[config.mk]
export PLATFORM = asap7
export DESIGN_NAME = imem_loader_flat
export DESIGN_NICKNAME = d
export VERILOG_FILES = /design/src/rtl/imem_loader_if.sv /design/src/rtl/imem_loader.sv /design/src/flat_wrapper.sv
export SDC_FILE = /design/constraint.sdc
export NUM_CORES = 1
export LEC_CHECK = 0
export ABC_AREA = 0
export BUFFER_PORTS_ARGS = -buffer_cell BUFx2_ASAP7_75t_R
export CAP_MARGIN = 20
export CELL_PAD_IN_SITES_DETAIL_PLACEMENT = 1
export CELL_PAD_IN_SITES_GLOBAL_PLACEMENT = 1
export CORE_MARGIN = 3
export CORE_UTILIZATION = 40
export CORNER = BC
export CTS_BUF_LIST = BUFx8_ASAP7_75t_R
export CTS_CLUSTER_DIAMETER = 20
export CTS_CLUSTER_SIZE = 8
export DETAILED_ROUTE_END_ITERATION = 8
export PLACE_DENSITY = 0.69
export RECOVER_POWER = 50
export SYNTH_ARGS = -nofsm -noshare
export SYNTH_HDL_FRONTEND = slang
export SYNTH_SLANG_ARGS = --single-unit
[constraint.sdc]
# times in ps, capacitances in fF
create_clock -name clk_i -period 670 [get_ports clk_i]
set_clock_uncertainty 15 [all_clocks]
set_input_delay 100.5 -clock clk_i [delete_from_list [all_inputs] [get_ports clk_i]]
set_output_delay 100.5 -clock clk_i [all_outputs]
set_load 0.5 [all_outputs]
[src/rtl/imem_loader_if.sv]
// Byte-stream handshake and imem port A write bus for imem_loader.
// master = loader side (drives in_ready and the imem write bus), slave = host/memory side.
interface imem_loader_if #(
  parameter int ADDR_W = 8
);
  logic [7:0]        in_data;
  logic              in_valid;
  logic              in_ready;
  logic              imem_en;
  logic [3:0]        imem_we;
  logic [ADDR_W-1:0] imem_addr;
  logic [31:0]       imem_din;

  modport master (
    input  in_data, in_valid,
    output in_ready, imem_en, imem_we, imem_addr, imem_din
  );

  modport slave (
    output in_data, in_valid,
    input  in_ready, imem_en, imem_we, imem_addr, imem_din
  );
endinterface

[src/rtl/imem_loader.sv]
// Boot loader: byte stream -> little-endian words -> imem port A, core held in reset until loaded.
// Optional trailing XOR checksum stage compiled in with `define IMEM_LOADER_CHECKSUM_EN.
module imem_loader #(
  parameter int ADDR_W = 8
) (
  input  logic          clk_i,
  input  logic          reset_i,
  imem_loader_if.master bus,
  output logic          cpu_reset_o,
  output logic          done_o,
  output logic          error_o
);

  typedef enum logic [2:0] {
    S_HDR0,
    S_HDR1,
    S_DATA,
`ifdef IMEM_LOADER_CHECKSUM_EN
    S_CSUM,
`endif
    S_FLUSH,
    S_DONE,
    S_ERR
  } state_t;

  localparam logic [16:0] MAX_WORDS = 17'(1) << ADDR_W;

`ifdef IMEM_LOADER_CHECKSUM_EN
  localparam state_t S_TAIL = S_CSUM;
`else
  localparam state_t S_TAIL = S_FLUSH;
`endif

  state_t            state_q, state_d;
  logic [15:0]       count_q, count_d;
  logic [15:0]       word_q, word_d;
  logic [1:0]        lane_q, lane_d;
  logic [23:0]       buf_q, buf_d;
  logic              en_q, en_d;
  logic [ADDR_W-1:0] addr_q, addr_d;
  logic [31:0]       din_q, din_d;
  logic              in_ready;
  logic              fire;
  logic [15:0]       hdr_count;
`ifdef IMEM_LOADER_CHECKSUM_EN
  logic [7:0]        csum_q, csum_d;
`endif

  always_ff @(posedge clk_i or posedge reset_i) begin
    if (reset_i) begin
      state_q <= S_HDR0;
      count_q <= '0;
      word_q  <= '0;
      lane_q  <= '0;
      buf_q   <= '0;
      en_q    <= 1'b0;
      addr_q  <= '0;
      din_q   <= '0;
`ifdef IMEM_LOADER_CHECKSUM_EN
      csum_q  <= '0;
`endif
    end else begin
      state_q <= state_d;
      count_q <= count_d;
      word_q  <= word_d;
      lane_q  <= lane_d;
      buf_q   <= buf_d;
      en_q    <= en_d;
      addr_q  <= addr_d;
      din_q   <= din_d;
`ifdef IMEM_LOADER_CHECKSUM_EN
      csum_q  <= csum_d;
`endif
    end
  end

  always_comb begin
    in_ready = 1'b0;
    case (state_q)
      S_HDR0, S_HDR1, S_DATA: in_ready = 1'b1;
`ifdef IMEM_LOADER_CHECKSUM_EN
      S_CSUM:                 in_ready = 1'b1;
`endif
      default:                in_ready = 1'b0;
    endcase
  end

  assign fire      = bus.in_valid && in_ready;
  assign hdr_count = {bus.in_data, count_q[7:0]};

  always_comb begin
    state_d = state_q;
    count_d = count_q;
    word_d  = word_q;
    lane_d  = lane_q;
    buf_d   = buf_q;
    en_d    = 1'b0;
    addr_d  = addr_q;
    din_d   = din_q;
`ifdef IMEM_LOADER_CHECKSUM_EN
    csum_d  = csum_q;
    if (fire && state_q != S_CSUM) csum_d = csum_q ^ bus.in_data;
`endif
    case (state_q)
      S_HDR0: begin
        if (fire) begin
          count_d[7:0] = bus.in_data;
          state_d      = S_HDR1;
        end
      end
      S_HDR1: begin
        if (fire) begin
          count_d = hdr_count;
          word_d  = '0;
          lane_d  = '0;
          // Over-length images are rejected here, so the word address never wraps.
          if ({1'b0, hdr_count} > MAX_WORDS) state_d = S_ERR;
          else if (hdr_count == 16'd0)       state_d = S_TAIL;
          else                               state_d = S_DATA;
        end
      end
      S_DATA: begin
        if (fire) begin
          lane_d = lane_q + 2'd1;
          case (lane_q)
            2'd0: buf_d[7:0]   = bus.in_data;
            2'd1: buf_d[15:8]  = bus.in_data;
            2'd2: buf_d[23:16] = bus.in_data;
            default: begin
              en_d   = 1'b1;
              addr_d = word_q[ADDR_W-1:0];
              din_d  = {bus.in_data, buf_q};
              word_d = word_q + 16'd1;
              if (word_q + 16'd1 == count_q) state_d = S_TAIL;
            end
          endcase
        end
      end
`ifdef IMEM_LOADER_CHECKSUM_EN
      S_CSUM: begin
        if (fire) state_d = (bus.in_data == csum_q) ? S_DONE : S_ERR;
      end
`endif
      S_FLUSH: state_d = S_DONE;
      S_DONE:  state_d = S_DONE;
      S_ERR:   state_d = S_ERR;
      default: state_d = S_ERR;
    endcase
  end

  assign bus.in_ready  = in_ready;
  assign bus.imem_en   = en_q;
  assign bus.imem_we   = en_q ? 4'hF : 4'h0;
  assign bus.imem_addr = addr_q;
  assign bus.imem_din  = din_q;

  assign cpu_reset_o = (state_q != S_DONE);
  assign done_o      = (state_q == S_DONE);
  assign error_o     = (state_q == S_ERR);

endmodule

[src/flat_wrapper.sv]
// flat-port wrapper written by rule: the top's interface ports become plain ports
module imem_loader_flat 
#(
  parameter int ADDR_W = 8
)
  (clk_i, reset_i, cpu_reset_o, done_o, error_o, bus_in_data, bus_in_valid, bus_in_ready, bus_imem_en, bus_imem_we, bus_imem_addr, bus_imem_din);
  imem_loader_if #(.ADDR_W(ADDR_W)) bus_i ();
  input  logic clk_i;
  input  logic reset_i;
  output logic cpu_reset_o;
  output logic done_o;
  output logic error_o;
  input wire logic [$bits(bus_i.in_data)-1:0] bus_in_data;
  input wire logic [$bits(bus_i.in_valid)-1:0] bus_in_valid;
  output wire logic [$bits(bus_i.in_ready)-1:0] bus_in_ready;
  output wire logic [$bits(bus_i.imem_en)-1:0] bus_imem_en;
  output wire logic [$bits(bus_i.imem_we)-1:0] bus_imem_we;
  output wire logic [$bits(bus_i.imem_addr)-1:0] bus_imem_addr;
  output wire logic [$bits(bus_i.imem_din)-1:0] bus_imem_din;
  assign bus_i.in_data = bus_in_data;
  assign bus_i.in_valid = bus_in_valid;
  assign bus_in_ready = bus_i.in_ready;
  assign bus_imem_en = bus_i.imem_en;
  assign bus_imem_we = bus_i.imem_we;
  assign bus_imem_addr = bus_i.imem_addr;
  assign bus_imem_din = bus_i.imem_din;
  imem_loader #(.ADDR_W(ADDR_W)) u_core (.clk_i(clk_i), .reset_i(reset_i), .bus(bus_i), .cpu_reset_o(cpu_reset_o), .done_o(done_o), .error_o(error_o));
endmodule
[asap7_excerpts/config.mk]
# Some lines of asap7/config.mk
# A value set with ?= is a default, which the design's own settings replace.
export DONT_USE_CELLS          = *x1p*_ASAP7* *xp*_ASAP7*
export DONT_USE_CELLS          += SDF* ICG*
export IO_PLACER_H             ?= M4
export IO_PLACER_V             ?= M5
export MIN_ROUTING_LAYER       ?= M2
export MIN_CLK_ROUTING_LAYER   ?= M4
export MAX_ROUTING_LAYER       ?= M7
[asap7_excerpts/tech.lef]
# Some lines of asap7/lef/asap7_tech_1x_201209.lef
LAYER M2
  TYPE ROUTING ;
  DIRECTION HORIZONTAL ;
  WIDTH 0.018 ;
  PITCH 0.045 0.036 ;
END M2
LAYER M3
  TYPE ROUTING ;
  DIRECTION VERTICAL ;
  PITCH 0.036 ;
  WIDTH 0.018 ;
END M3
LAYER M4
  TYPE ROUTING ;
  DIRECTION HORIZONTAL ;
  PITCH 0.048 ;
  WIDTH 0.024 ;
END M4
LAYER M5
  TYPE ROUTING ;
  DIRECTION VERTICAL ;
  PITCH 0.048 ;
  WIDTH 0.024 ;
END M5
LAYER M6
  TYPE ROUTING ;
  DIRECTION HORIZONTAL ;
  PITCH 0.064 ;
  WIDTH 0.032 ;
END M6
LAYER M7
  TYPE ROUTING ;
  DIRECTION VERTICAL ;
  PITCH 0.064 ;
  WIDTH 0.032 ;
  TYPE ROUTING ;
  DIRECTION VERTICAL ;
END M7
# Some lines of asap7/lef/asap7sc7p5t_28_R_1x_220121a.lef
SITE asap7sc7p5t
  CLASS CORE ;
  SIZE 0.054 BY 0.270 ;
END asap7sc7p5t
[asap7_excerpts/setRC.tcl]
# Some lines of asap7/setRC.tcl
# kohm/um and fF/um, for estimates until the routed wires are extracted.
set_layer_rc -layer M2 -resistance 4.62311E-02 -capacitance 1.84542E-01
set_layer_rc -layer M3 -resistance 3.63251E-02 -capacitance 1.53955E-01
set_layer_rc -layer M4 -resistance 2.03083E-02 -capacitance 1.89434E-01
set_layer_rc -layer M5 -resistance 1.93005E-02 -capacitance 1.71593E-01
set_layer_rc -layer M6 -resistance 1.18619E-02 -capacitance 1.76146E-01
set_layer_rc -layer M7 -resistance 1.25311E-02 -capacitance 1.47030E-01
set_wire_rc -signal -resistance 3.23151E-02 -capacitance 1.73323E-01
set_wire_rc -clock -resistance 5.13971E-02 -capacitance 1.44549E-01
[asap7_excerpts/cells.lib]
/* Excerpt of the cell library that the flow read, with its values unchanged. It holds, for a
   selection of cell families, the type with the most instances after synthesis of the first run.
   Some cells of the worst setup path after synthesis of the first run are included. Some of that
   path's arcs have their delay table, in full. Units and nominal conditions, the same in each file,
   are given once. Other cells, attributes and tables are omitted. */
/* asap7/lib/NLDM/asap7sc7p5t_INVBUF_RVT_FF_nldm_220122.lib.gz */
library (asap7sc7p5t_INVBUF_RVT_FF_nldm_211120) {
  delay_model : table_lookup;
  capacitive_load_unit (1,ff);
  leakage_power_unit : "1pW";
  time_unit : "1ps";
  voltage_unit : "1V";
  nom_temperature : 0;
  nom_voltage : 0.77;
  operating_conditions (PVT_0P77V_0C) {
    process : 1;
    temperature : 0;
    voltage : 0.77;
  }
  lu_table_template (delay_template_7x7_x1) {
    variable_1 : input_net_transition;
    variable_2 : total_output_net_capacitance;
  }
  cell (BUFx3_ASAP7_75t_R) {
    area : 0.08748;
    pin (Y) {
      direction : output;
      function : "A";
      timing () {
        related_pin : "A";
        timing_sense : positive_unate;
        timing_type : combinational;
        cell_fall (delay_template_7x7_x1) {
          index_1 ("5, 10, 20, 40, 80, 160, 320");
          index_2 ("1.44, 2.88, 5.76, 11.52, 23.04, 46.08, 92.16");
          values ( \
            "12.1753, 13.7857, 16.5021, 21.2998, 30.376, 48.2728, 83.9723", \
            "13.7892, 15.4008, 18.1104, 22.91, 31.9999, 49.9048, 85.5989", \
            "16.8735, 18.4813, 21.196, 26.0084, 35.091, 52.977, 88.6855", \
            "21.4569, 23.1935, 26.0286, 30.9357, 40.0614, 57.9568, 93.6266", \
            "27.9178, 29.7985, 32.795, 37.8172, 47.0131, 64.9496, 100.498", \
            "36.7644, 38.8452, 42.1467, 47.4446, 56.6964, 74.5096, 110.114", \
            "49.6091, 51.953, 55.6697, 61.3955, 71.0156, 88.8578, 124.479" \
          );
        }
      }
    }
    pin (A) {
      direction : input;
      capacitance : 0.693513;
    }
  }
  cell (INVx3_ASAP7_75t_R) {
    area : 0.0729;
    pin (Y) {
      direction : output;
      function : "!A";
      timing () {
        related_pin : "A";
        timing_sense : negative_unate;
        timing_type : combinational;
        cell_rise (delay_template_7x7_x1) {
          index_1 ("5, 10, 20, 40, 80, 160, 320");
          index_2 ("1.44, 2.88, 5.76, 11.52, 23.04, 46.08, 92.16");
          values ( \
            "4.33433, 5.65107, 8.23892, 13.3623, 23.5217, 43.7981, 84.3737", \
            "5.52383, 7.24391, 9.95335, 15.153, 25.1597, 45.4934, 86.1484", \
            "7.22276, 9.47072, 13.0249, 18.538, 28.7518, 48.9035, 89.4119", \
            "9.57215, 12.661, 17.4437, 24.6843, 35.7871, 55.9873, 96.3347", \
            "12.9264, 17.0005, 23.4641, 32.9358, 47.7739, 70.1984, 110.854", \
            "17.9092, 23.2924, 31.8372, 44.9038, 64.3855, 94.2093, 139.247", \
            "25.3584, 32.4478, 43.6872, 61.1956, 87.5443, 127.245, 186.824" \
          );
        }
      }
    }
    pin (A) {
      direction : input;
      capacitance : 1.95945;
    }
  }
}
/* asap7/lib/NLDM/asap7sc7p5t_OA_RVT_FF_nldm_211120.lib.gz */
library (asap7sc7p5t_OA_RVT_FF_nldm_211120) {
  cell (OA21x2_ASAP7_75t_R) {
    area : 0.10206;
    leakage_power () {
      value : 118.393;
    }
    pin (Y) {
      direction : output;
      function : "(A1 * B) + (A2 * B)";
    }
    pin (A1) {
      direction : input;
      capacitance : 0.618357;
    }
    pin (A2) {
      direction : input;
      capacitance : 0.64849;
    }
    pin (B) {
      direction : input;
      capacitance : 0.636321;
    }
  }
}
/* asap7/lib/NLDM/asap7sc7p5t_SIMPLE_RVT_FF_nldm_211120.lib.gz */
library (asap7sc7p5t_SIMPLE_RVT_FF_nldm_250407) {
  lu_table_template (delay_template_7x7) {
    variable_1 : input_net_transition;
    variable_2 : total_output_net_capacitance;
  }
  cell (NAND2x1_ASAP7_75t_R) {
    area : 0.08748;
    cell_leakage_power : 73.0228;
    leakage_power () {
      value : 73.0228;
    }
    pin (Y) {
      direction : output;
      function : "(!A) + (!B)";
    }
    pin (A) {
      direction : input;
      capacitance : 1.07898;
    }
    pin (B) {
      direction : input;
      capacitance : 1.08055;
    }
  }
  cell (OR3x1_ASAP7_75t_R) {
    area : 0.08748;
    pin (Y) {
      direction : output;
      function : "(A) + (B) + (C)";
      timing () {
        related_pin : "C";
        timing_sense : positive_unate;
        timing_type : combinational;
        cell_fall (delay_template_7x7) {
          index_1 ("5, 10, 20, 40, 80, 160, 320");
          index_2 ("0.72, 1.44, 2.88, 5.76, 11.52, 23.04, 46.08");
          values ( \
            "19.7481, 22.3152, 26.5745, 33.9556, 47.627, 74.3527, 127.546", \
            "20.6325, 23.1986, 27.4568, 34.8433, 48.5186, 75.2448, 128.466", \
            "22.3352, 24.8895, 29.1497, 36.5426, 50.231, 76.9363, 130.167", \
            "24.8863, 27.5249, 31.9081, 39.4055, 53.1461, 79.8719, 133.097", \
            "28.8688, 31.6153, 36.1276, 43.787, 57.6517, 84.5071, 137.781", \
            "35.5537, 38.5003, 43.2339, 51.0964, 65.1403, 92.0723, 145.468", \
            "46.9844, 50.262, 55.4162, 63.687, 78.1133, 105.19, 158.615" \
          );
        }
      }
    }
    pin (A) {
      direction : input;
      capacitance : 0.653695;
    }
    pin (B) {
      direction : input;
      capacitance : 0.613187;
    }
    pin (C) {
      direction : input;
      capacitance : 0.646268;
    }
  }
}
/* asap7/lib/NLDM/asap7sc7p5t_SEQ_RVT_FF_nldm_220123.lib */
library (asap7sc7p5t_SEQ_RVT_FF_nldm_220123) {
  cell (DFFASRHQNx1_ASAP7_75t_R) {
    area : 0.37908;
    leakage_power () {
      value : 190.671;
    }
    pin (QN) {
      direction : output;
      function : "IQN";
    }
    pin (CLK) {
      direction : input;
      capacitance : 0.503152;
    }
    pin (D) {
      direction : input;
      capacitance : 0.623429;
    }
    pin (RESETN) {
      direction : input;
      capacitance : 0.802909;
    }
    pin (SETN) {
      direction : input;
      capacitance : 1.16446;
    }
    ff (IQN,IQNN) {
      clear : "!SETN";
      clocked_on : "CLK";
      next_state : "!D";
      preset : "!RESETN";
    }
  }
}
* Cells and area after synthesis of the first run, for the excerpt's cell types
Cells by type:
- DFFASRHQNx1 | count 102, area of all instances 38.666 um2
- NAND2x1 | count 89, area of all instances 7.786 um2
- OA21x2 | count 87, area of all instances 8.879 um2
- OR3x1 | count 13, area of all instances 1.137 um2
- BUFx3 | count 5, area of all instances 0.437 um2
- INVx3 | count 1, area of all instances 0.073 um2
- other types (31) | count 219, area of all instances 19.260 um2
- total | count 516, area of all instances 76.239 um2

* Cell delays on the worst setup path before layout of the first run
No wires, ideal clock.
Launch: kind input to register, input arrival 100.5 ps
Arc by arc:
- NAND2x1 | arc B->Y, edges rise->fall, slew at the input 0.0 ps, fanout 5, output load 3.13 fF, cell delay 8.6 ps
- OR3x1 | arc C->Y, edges fall->fall, slew at the input 18.3 ps, fanout 7, output load 4.83 fF, cell delay 33.9 ps
- OR3x1 | arc C->Y, edges fall->fall, slew at the input 28.2 ps, fanout 1, output load 0.69 fF, cell delay 23.3 ps
- BUFx3 | arc A->Y, edges fall->fall, slew at the input 9.0 ps, fanout 7, output load 7.40 fF, cell delay 19.2 ps
- INVx3 | arc A->Y, edges fall->rise, slew at the input 15.4 ps, fanout 9, output load 5.35 fF, cell delay 11.2 ps
- BUFx3 | arc A->Y, edges rise->rise, slew at the input 14.3 ps, fanout 10, output load 6.27 fF, cell delay 19.3 ps
- BUFx2 | arc A->Y, edges rise->rise, slew at the input 15.7 ps, fanout 10, output load 6.48 fF, cell delay 23.3 ps
- OA21x2 | arc A2->Y, edges rise->rise, slew at the input 22.2 ps, fanout 1, output load 0.62 fF, cell delay 18.3 ps
At the end point: data arrival time 257.5 ps, required time 640.3 ps, slack 382.9 ps

==> results_dict.tcl, run 1 <==
set metrics [dict create \
    outcome "complete, but fails checks" \
    violations "capacitance limit, slew limit" \
    vias 4945 \
    dr.pass1.iters 3 \
    cts-resized-gates 0 \
    synth-compound-area-share_pct 19.3 \
    io_buffers 59 \
    worst_slew_pin_slew_ps 338 \
    syn_area_per_cell_um2 0.148 \
    io_pins 60 \
    worst-endpoint-required_ps 685 \
    rows 50 \
    synth-seq-cells 102 \
    layout_common_cells "102 x DFFASRHQNx1, 102 x TIEHIx1, 89 x NAND2x1" \
    start_kind "register" \
    relSlewSlack_pct -5.73 \
    worstPathArrival_ps 405 \
    cts.clk_slew.worst_paths_ps 15 \
    clock_sinks 102 \
    fillCellCount 1162 \
    detail_route.wl_per_cell_um 2.19 \
    grt_pass1_vias 4693 \
    rsz0062_at_grt "no" \
    synth-xor-area-share_pct 3.60 \
    nets 665 \
    clock_latency_ps 42 \
    drive_gt1_share_pct 31.1 \
    yosys.area_share.simple_pct 18.6 \
    ys.flop_type "DFFASRHQNx1" \
    max_stage_delay_ps 63 \
    post-dp-hpwl_mm 1.21 \
    cts_setup_buffers 0 \
    postRouteAntennaNets 0 \
    crit_path_start "u_core.state_q[2]" \
    via_per_inst 6.52 \
    grt_pass1_wl_mm 2.59 \
    drv_cap 1 \
    fp.dieH_um 19.8 \
    seq_area_frac_synth_pct 50.7 \
    hold_viol 0 \
    htreeDepth 3 \
    grt_start_max_net_pins 64 \
    critPathCaptureType "register" \
    r2r_start "u_core.state_q[2]" \
    cts_tree "built" \
    grt-ovfl-total 0 \
    timing.final.crit_share_pct 58.2 \
    critical_path_class "register to register" \
    track_usage_pct 5.17 \
    drv_slew 55 \
    synth_comb_area_leader "compound AO/OA/AOI/OAI gates" \
    crit_chain "NAND2x1, OR3x1, OR3x1, BUFx3, INVx3, BUFx3, NAND2x1, OA21x2" \
    hold_slack_ps 24.6 \
    hp-class "register to register" \
    min_from "u_core.bus.imem_addr[2]" \
    wl_m2_um 692 \
    syn2layout_area_growth_pct 14.9 \
    setup_violations 0 \
    m4_length_um 133 \
    crit_fanout 63 \
    synth-adder-area-share_pct 0 \
    routabilityCongestion 0.552 \
    finalSetupTns_ps 0 \
    clock_path_buffers 2 \
    wl_m3_um 784 \
    hold_buffers 0 \
    power_density_nw_per_um2 4170 \
    drt_wl_total_mm 1.66 \
    fin_util_pct 47.1 \
    die_area_um2 392 \
    start_util_pct 41.0 \
    cp_slowest_cell "DFFASRHQNx1" \
    drt_iter0_markers 111 \
    core_um2 186 \
    yosysWarnings 1 \
    p_leak_nw 48.4 \
    synthArstFlopShare_pct 100 \
    synth_cell_types 37 \
    diodes 0 \
    drc_errors 0 \
    root_buffer "BUFx8" \
    total_power_mw 0.365 \
    ir_worst_vdd_uv 1490 \
    die_w_um 19.8 \
    syn-instance-count 516 \
    numCtsBuffers 9 \
    fin_crit_ps 390 \
    syn_area_um2 76.2 \
    max_freq_mhz 2570 \
]
==> per-stage QoR <==
step           worst slack (ps)  std cells  area [um2]
2_1_floorplan               367        617        80.7
3_3_place_gp                269        743        85.2
3_5_place_dp                262        743        85.2
4_1_cts                     307        759        87.6
5_1_grt                     270        759        87.6
6_report                    280        759        87.6
==> power breakdown <==
group	switching, mW	internal, mW
Sequential	0.00526	0.170
Combinational	0.0193	0.0137
Clock	0.0884	0.0686
==> worst max-delay path, delay by kind of cell, from the launching register on <==
family                 cells  cell delay (ps)
AOI/OAI and AO/OA          1               17
DFF                        1               63
buffers and inverters      3              139
and+or+nand+nor            4               91
==> per-layer routing <==
metal | vias to the layer above | part of all wire (%) | GRT usage [%]
M4 | 42 | 8.0 | 1.81
M6 | 0 | 0 | 0
M3 | 193 | 47 | 10.0
M1 | 1845 | - | -
M2 | 2865 | 42 | 11.9
M7 | - | 0 | 0
M5 | 0 | 3.0 | 1.46
==> cell usage after synthesis (9+ instances only) <==
| library cell | n | area, um2 |
|---|---|---|
| INVx1 | 65 | 2.84 |
| OA21x2 | 87 | 8.88 |
| DFFASRHQNx1 | 102 | 38.7 |
| AOI21x1 | 9 | 1.05 |
| NAND2x1 | 89 | 7.79 |
| AO21x1 | 17 | 1.49 |
| OR3x1 | 13 | 1.14 |
| BUFx2 | 27 | 1.97 |
| XNOR2x2 | 12 | 1.92 |
| OAI21x1 | 10 | 1.17 |
| AND3x1 | 10 | 0.875 |
==> registers in the layout (all words and copies together), names as in the netlist <==
name,cells
u_core.buf_q,24
u_core.bus.imem_addr,8
u_core.bus.imem_din,32
u_core.bus.imem_en,1
u_core.count_q,16
u_core.lane_q,2
u_core.state_q,3
u_core.word_q,16
==> cell type report <==
| class | instances | area (um2) | share of cell area (%) |
|---|---|---|---|
| Sequential cell | 102 | 38.7 | 44.1 |
| Clock inverter | 7 | 0.875 | 0.999 |
| Tie cell | 102 | 4.46 | 5.09 |
| Timing Repair Buffer | 62 | 4.55 | 5.19 |
| Multi-Input combinational cell | 310 | 31.6 | 36.1 |
| Inverter | 67 | 2.97 | 3.39 |
| Tap cell | 100 | 2.92 | 3.33 |
| Clock buffer | 9 | 1.57 | 1.80 |
==> kinds of logic (layout without fill, tap and decap cells) <==
family                    count (synthesis)  after routing
AOI/OAI and AO/OA                       137            137
xor gates and xnor gates                 17             17
buffers and inverters                   103            145
DFF                                     102            102
other                                     1            102
and+or+nand+nor                         156            156
==> final timing paths <==
check | end | slack, ps | depth (start not counted)
worst max-delay path | u_core.bus.imem_din[11] | 280 | 8
worst min-delay path | u_core.bus.imem_addr[2] | 25 | 1
worst max register to register | u_core.bus.imem_din[11] | 280 | 8
worst min register to register | u_core.bus.imem_addr[2] | 25 | 1
max in group asynchronous | u_core.word_q[5] | 348 | 3
min in group asynchronous | u_core.bus.imem_en | 123 | 2
No activity file was read; power rests on OpenSTA's default activity.
==> run 2: changes to the inputs <==
--- a/config.mk
+++ b/config.mk
@@ -5,7 +5,7 @@
 export SDC_FILE = /design/constraint.sdc
 export NUM_CORES = 1
 export LEC_CHECK = 0
-export ABC_AREA = 0
+export ABC_AREA = 1
 export BUFFER_PORTS_ARGS = -buffer_cell BUFx2_ASAP7_75t_R
 export CAP_MARGIN = 20
 export CELL_PAD_IN_SITES_DETAIL_PLACEMENT = 1
@@ -17,7 +17,7 @@
 export CTS_CLUSTER_DIAMETER = 20
 export CTS_CLUSTER_SIZE = 8
 export DETAILED_ROUTE_END_ITERATION = 8
-export PLACE_DENSITY = 0.69
+export PLACE_DENSITY = 0.72
 export RECOVER_POWER = 50
 export SYNTH_ARGS = -nofsm -noshare
 export SYNTH_HDL_FRONTEND = slang
==> constraint.sdc (replaced) <==
# times in ps, capacitances in fF
create_clock -name clk_i -period 350 [get_ports clk_i]
set_clock_uncertainty 15 [all_clocks]
set_input_delay 52.5 -clock clk_i [delete_from_list [all_inputs] [get_ports clk_i]]
set_output_delay 52.5 -clock clk_i [all_outputs]
set_load 0.5 [all_outputs]
==> run 2 against run 1 <==
The flow now finishes without violations; count of clock-buffer cells in the layout is the same; die area grew 4.5%; worst hold slack lost 14 ps; clock power grew 94%; via count grew 7.3%; non-clock buffer count grew 3; first-iteration DRC count grew 28%; critical path type unchanged.
==> results_dict.tcl, run 2 <==
set metrics [dict create \
    drc_errors 0 \
    syn_area_um2 81.1 \
    grt_pass1_vias 5038 \
    rsz0062_at_grt "no" \
    r2r_end "u_core.bus.imem_din[13]" \
    numCtsBuffers 9 \
    dr.pass1.iters 4 \
    die_area_um2 410 \
    hold_buffers 0 \
    crit_fanout 57 \
    synthArstFlopShare_pct 100 \
    root_buffer "BUFx8" \
    start_kind "register" \
    die_w_um 20.2 \
    clock_sinks 102 \
    rows 51 \
    post-dp-hpwl_mm 1.33 \
    grt-ovfl-total 0 \
    drt_wl_total_mm 1.74 \
    syn-instance-count 583 \
    routabilityCongestion 0.547 \
    fp.dieH_um 20.2 \
    m4_length_um 152 \
    syn2layout_area_growth_pct 16.1 \
    cts_setup_buffers 0 \
    synthTopCellsByCount "103 x INVx1, 102 x DFFASRHQNx1, 96 x NOR2x1, 60 x AO21x1, 56 x NAND2x1" \
    cts-resized-gates 0 \
    p_int_mw 0.958 \
    finalSetupTns_ps 0 \
    worstPathArrival_ps 326 \
    final_common_cell "INVx1" \
    timing.final.crit_share_pct 89.1 \
    core_um2 196 \
    hold_slack_ps 10.3 \
    vias 5305 \
    wl_m3_um 833 \
    cts_tree "built" \
    fin_ws_ps 38.2 \
    total_power_mw 1.46 \
    largest_reg_flops 32 \
    p_comb_share_pct 33.1 \
    drive_gt1_share_pct 19.3 \
    power_frac_seq_pct 46.2 \
    drv_cap 0 \
    clkPwrFrac_pct 20.7 \
    power_density_nw_per_um2 15500 \
    drt_iter0_markers 142 \
    synth_cell_types 28 \
    placed_area_um2 91.6 \
    hold_viol 0 \
    outcome "completed" \
    ys.flop_type "DFFASRHQNx1" \
    sw_frac_of_total_pct 34.6 \
    clock_path_buffers 2 \
    multi_input_area_um2 35.7 \
    r2r_start "u_core.state_q[1]" \
    hp-class "input port to async pin" \
    synthTopCellsByArea "DFFASRHQNx1 48%, NOR2x1 10%, AO21x1 6.5%, NAND2x1 6.0%, INVx1 5.6%" \
    p_sw_mw 0.506 \
    p_leak_nw 46.8 \
    detail_route.wl_per_cell_um 2.07 \
    yosysWarnings 1 \
    nets 743 \
    critPathCaptureType "register" \
    postRouteAntennaNets 0 \
    ir_worst_vdd_uv 3900 \
    via_per_inst 6.32 \
    grt_start_max_net_pins 61 \
    max_freq_mhz 3210 \
    seq_area_um2 38.7 \
    critical_path_class "register to register" \
    htreeDepth 3 \
    fillCellCount 1299 \
    cts.clk_slew.worst_paths_ps 15 \
    track_usage_pct 5.16 \
    seq_area_frac_synth_pct 47.7 \
    reg2reg_slack_ps 38 \
    synth_top_area_share_pct 47.7 \
    synth-xor-area-share_pct 3.00 \
    layout_common_cells "104 x INVx1, 102 x DFFASRHQNx1, 102 x TIEHIx1" \
    io_buffers 59 \
    relSlewSlack_pct 33.8 \
    io_pins 60 \
    drv_slew 0 \
    fin_crit_ps 312 \
    start_util_pct 41.5 \
    synth-adder-area-share_pct 0 \
    syn_area_per_cell_um2 0.139 \
    dp_slack_ps 63.3 \
    synth-seq-cells 102 \
    wl_m2_um 705 \
    worst-endpoint-required_ps 364 \
    yosys.area.top_type "DFFASRHQNx1" \
    synth_comb_area_leader "simple AND/OR/NAND/NOR gates" \
    setup_violations 0 \
    diodes 0 \
    synth-compound-area-share_pct 17.0 \
    yosys.area_share.simple_pct 23.9 \
    yosysMostFrequentCell "INVx1" \
    rr_worst_depth 8 \
    worst_slew_pin_slew_ps 212 \
    clock_latency_ps 44 \
    grt_pass1_wl_mm 2.72 \
    final_cell_area_um2 94.2 \
]
run 2: power groups by stage:
stage | logic (mW) | clock network, mW | registers, mW
2_1_floorplan | 0.383 | 0 | 0.673
3_3_place_gp | 0.485 | 0 | 0.686
3_5_place_dp | 0.491 | 0 | 0.688
4_1_cts | 0.495 | 0.308 | 0.678
5_1_grt | 0.517 | 0.323 | 0.686
6_report | 0.484 | 0.304 | 0.676
run 2: layout make-up:
class,count,share of cell area (%)
clock buffer,9,1.67
sequential,102,41.1
tap,102,3.16
tie,102,4.74
timing repair buffer,65,5.46
multi-input combinational,348,37.9
inverter,104,4.85
clock inverter,7,1.18
run 2: metal layers:
layer  track usage, %  part of all wire [%]  up-vias
M1                  -                     -     2005
M5               1.40                   2.8        0
M4               1.79                   8.7       47
M2               11.6                    41     3028
M7                  0                     0        -
M6                  0                     0        0
M3               10.2                    48      225
run 2: worst max-delay path by stage:
stage,start,end,cells after the start
global placement,u_core.state_q[1],u_core.bus.imem_din[8],8
finish,u_core.state_q[1],u_core.bus.imem_din[13],8
detailed placement,u_core.state_q[1],u_core.bus.imem_din[8],8
global route,u_core.state_q[1],u_core.bus.imem_din[14],8
CTS,u_core.state_q[1],u_core.bus.imem_din[18],8
floorplan,reset_i,u_core.buf_q[0],1
run 2: stage by stage:
stage,std cells,utilization (%)
final,839,48.2
after global routing,839,48.2
after CTS,839,48.2
after detailed placement,823,46.8
after global placement,823,46.8
after floorplan,684,-
run 2: kinds of logic (layout without fill, tap and decap cells):
family	after synthesis	in the layout
xor+xnor	15	15
flops	102	102
other cells	1	102
simple gates	197	197
buf+inv	132	185
compound gates	136	136
run 2: critical path: stages, from the launching register on:
cell,delay (ps)
DFFASRHQNx1,56
INVx1,16
AND3x1,28
AND2x2,25
INVx1,19
NOR2x2,34
BUFx24,37
NAND2x1,19
OA21x2,18
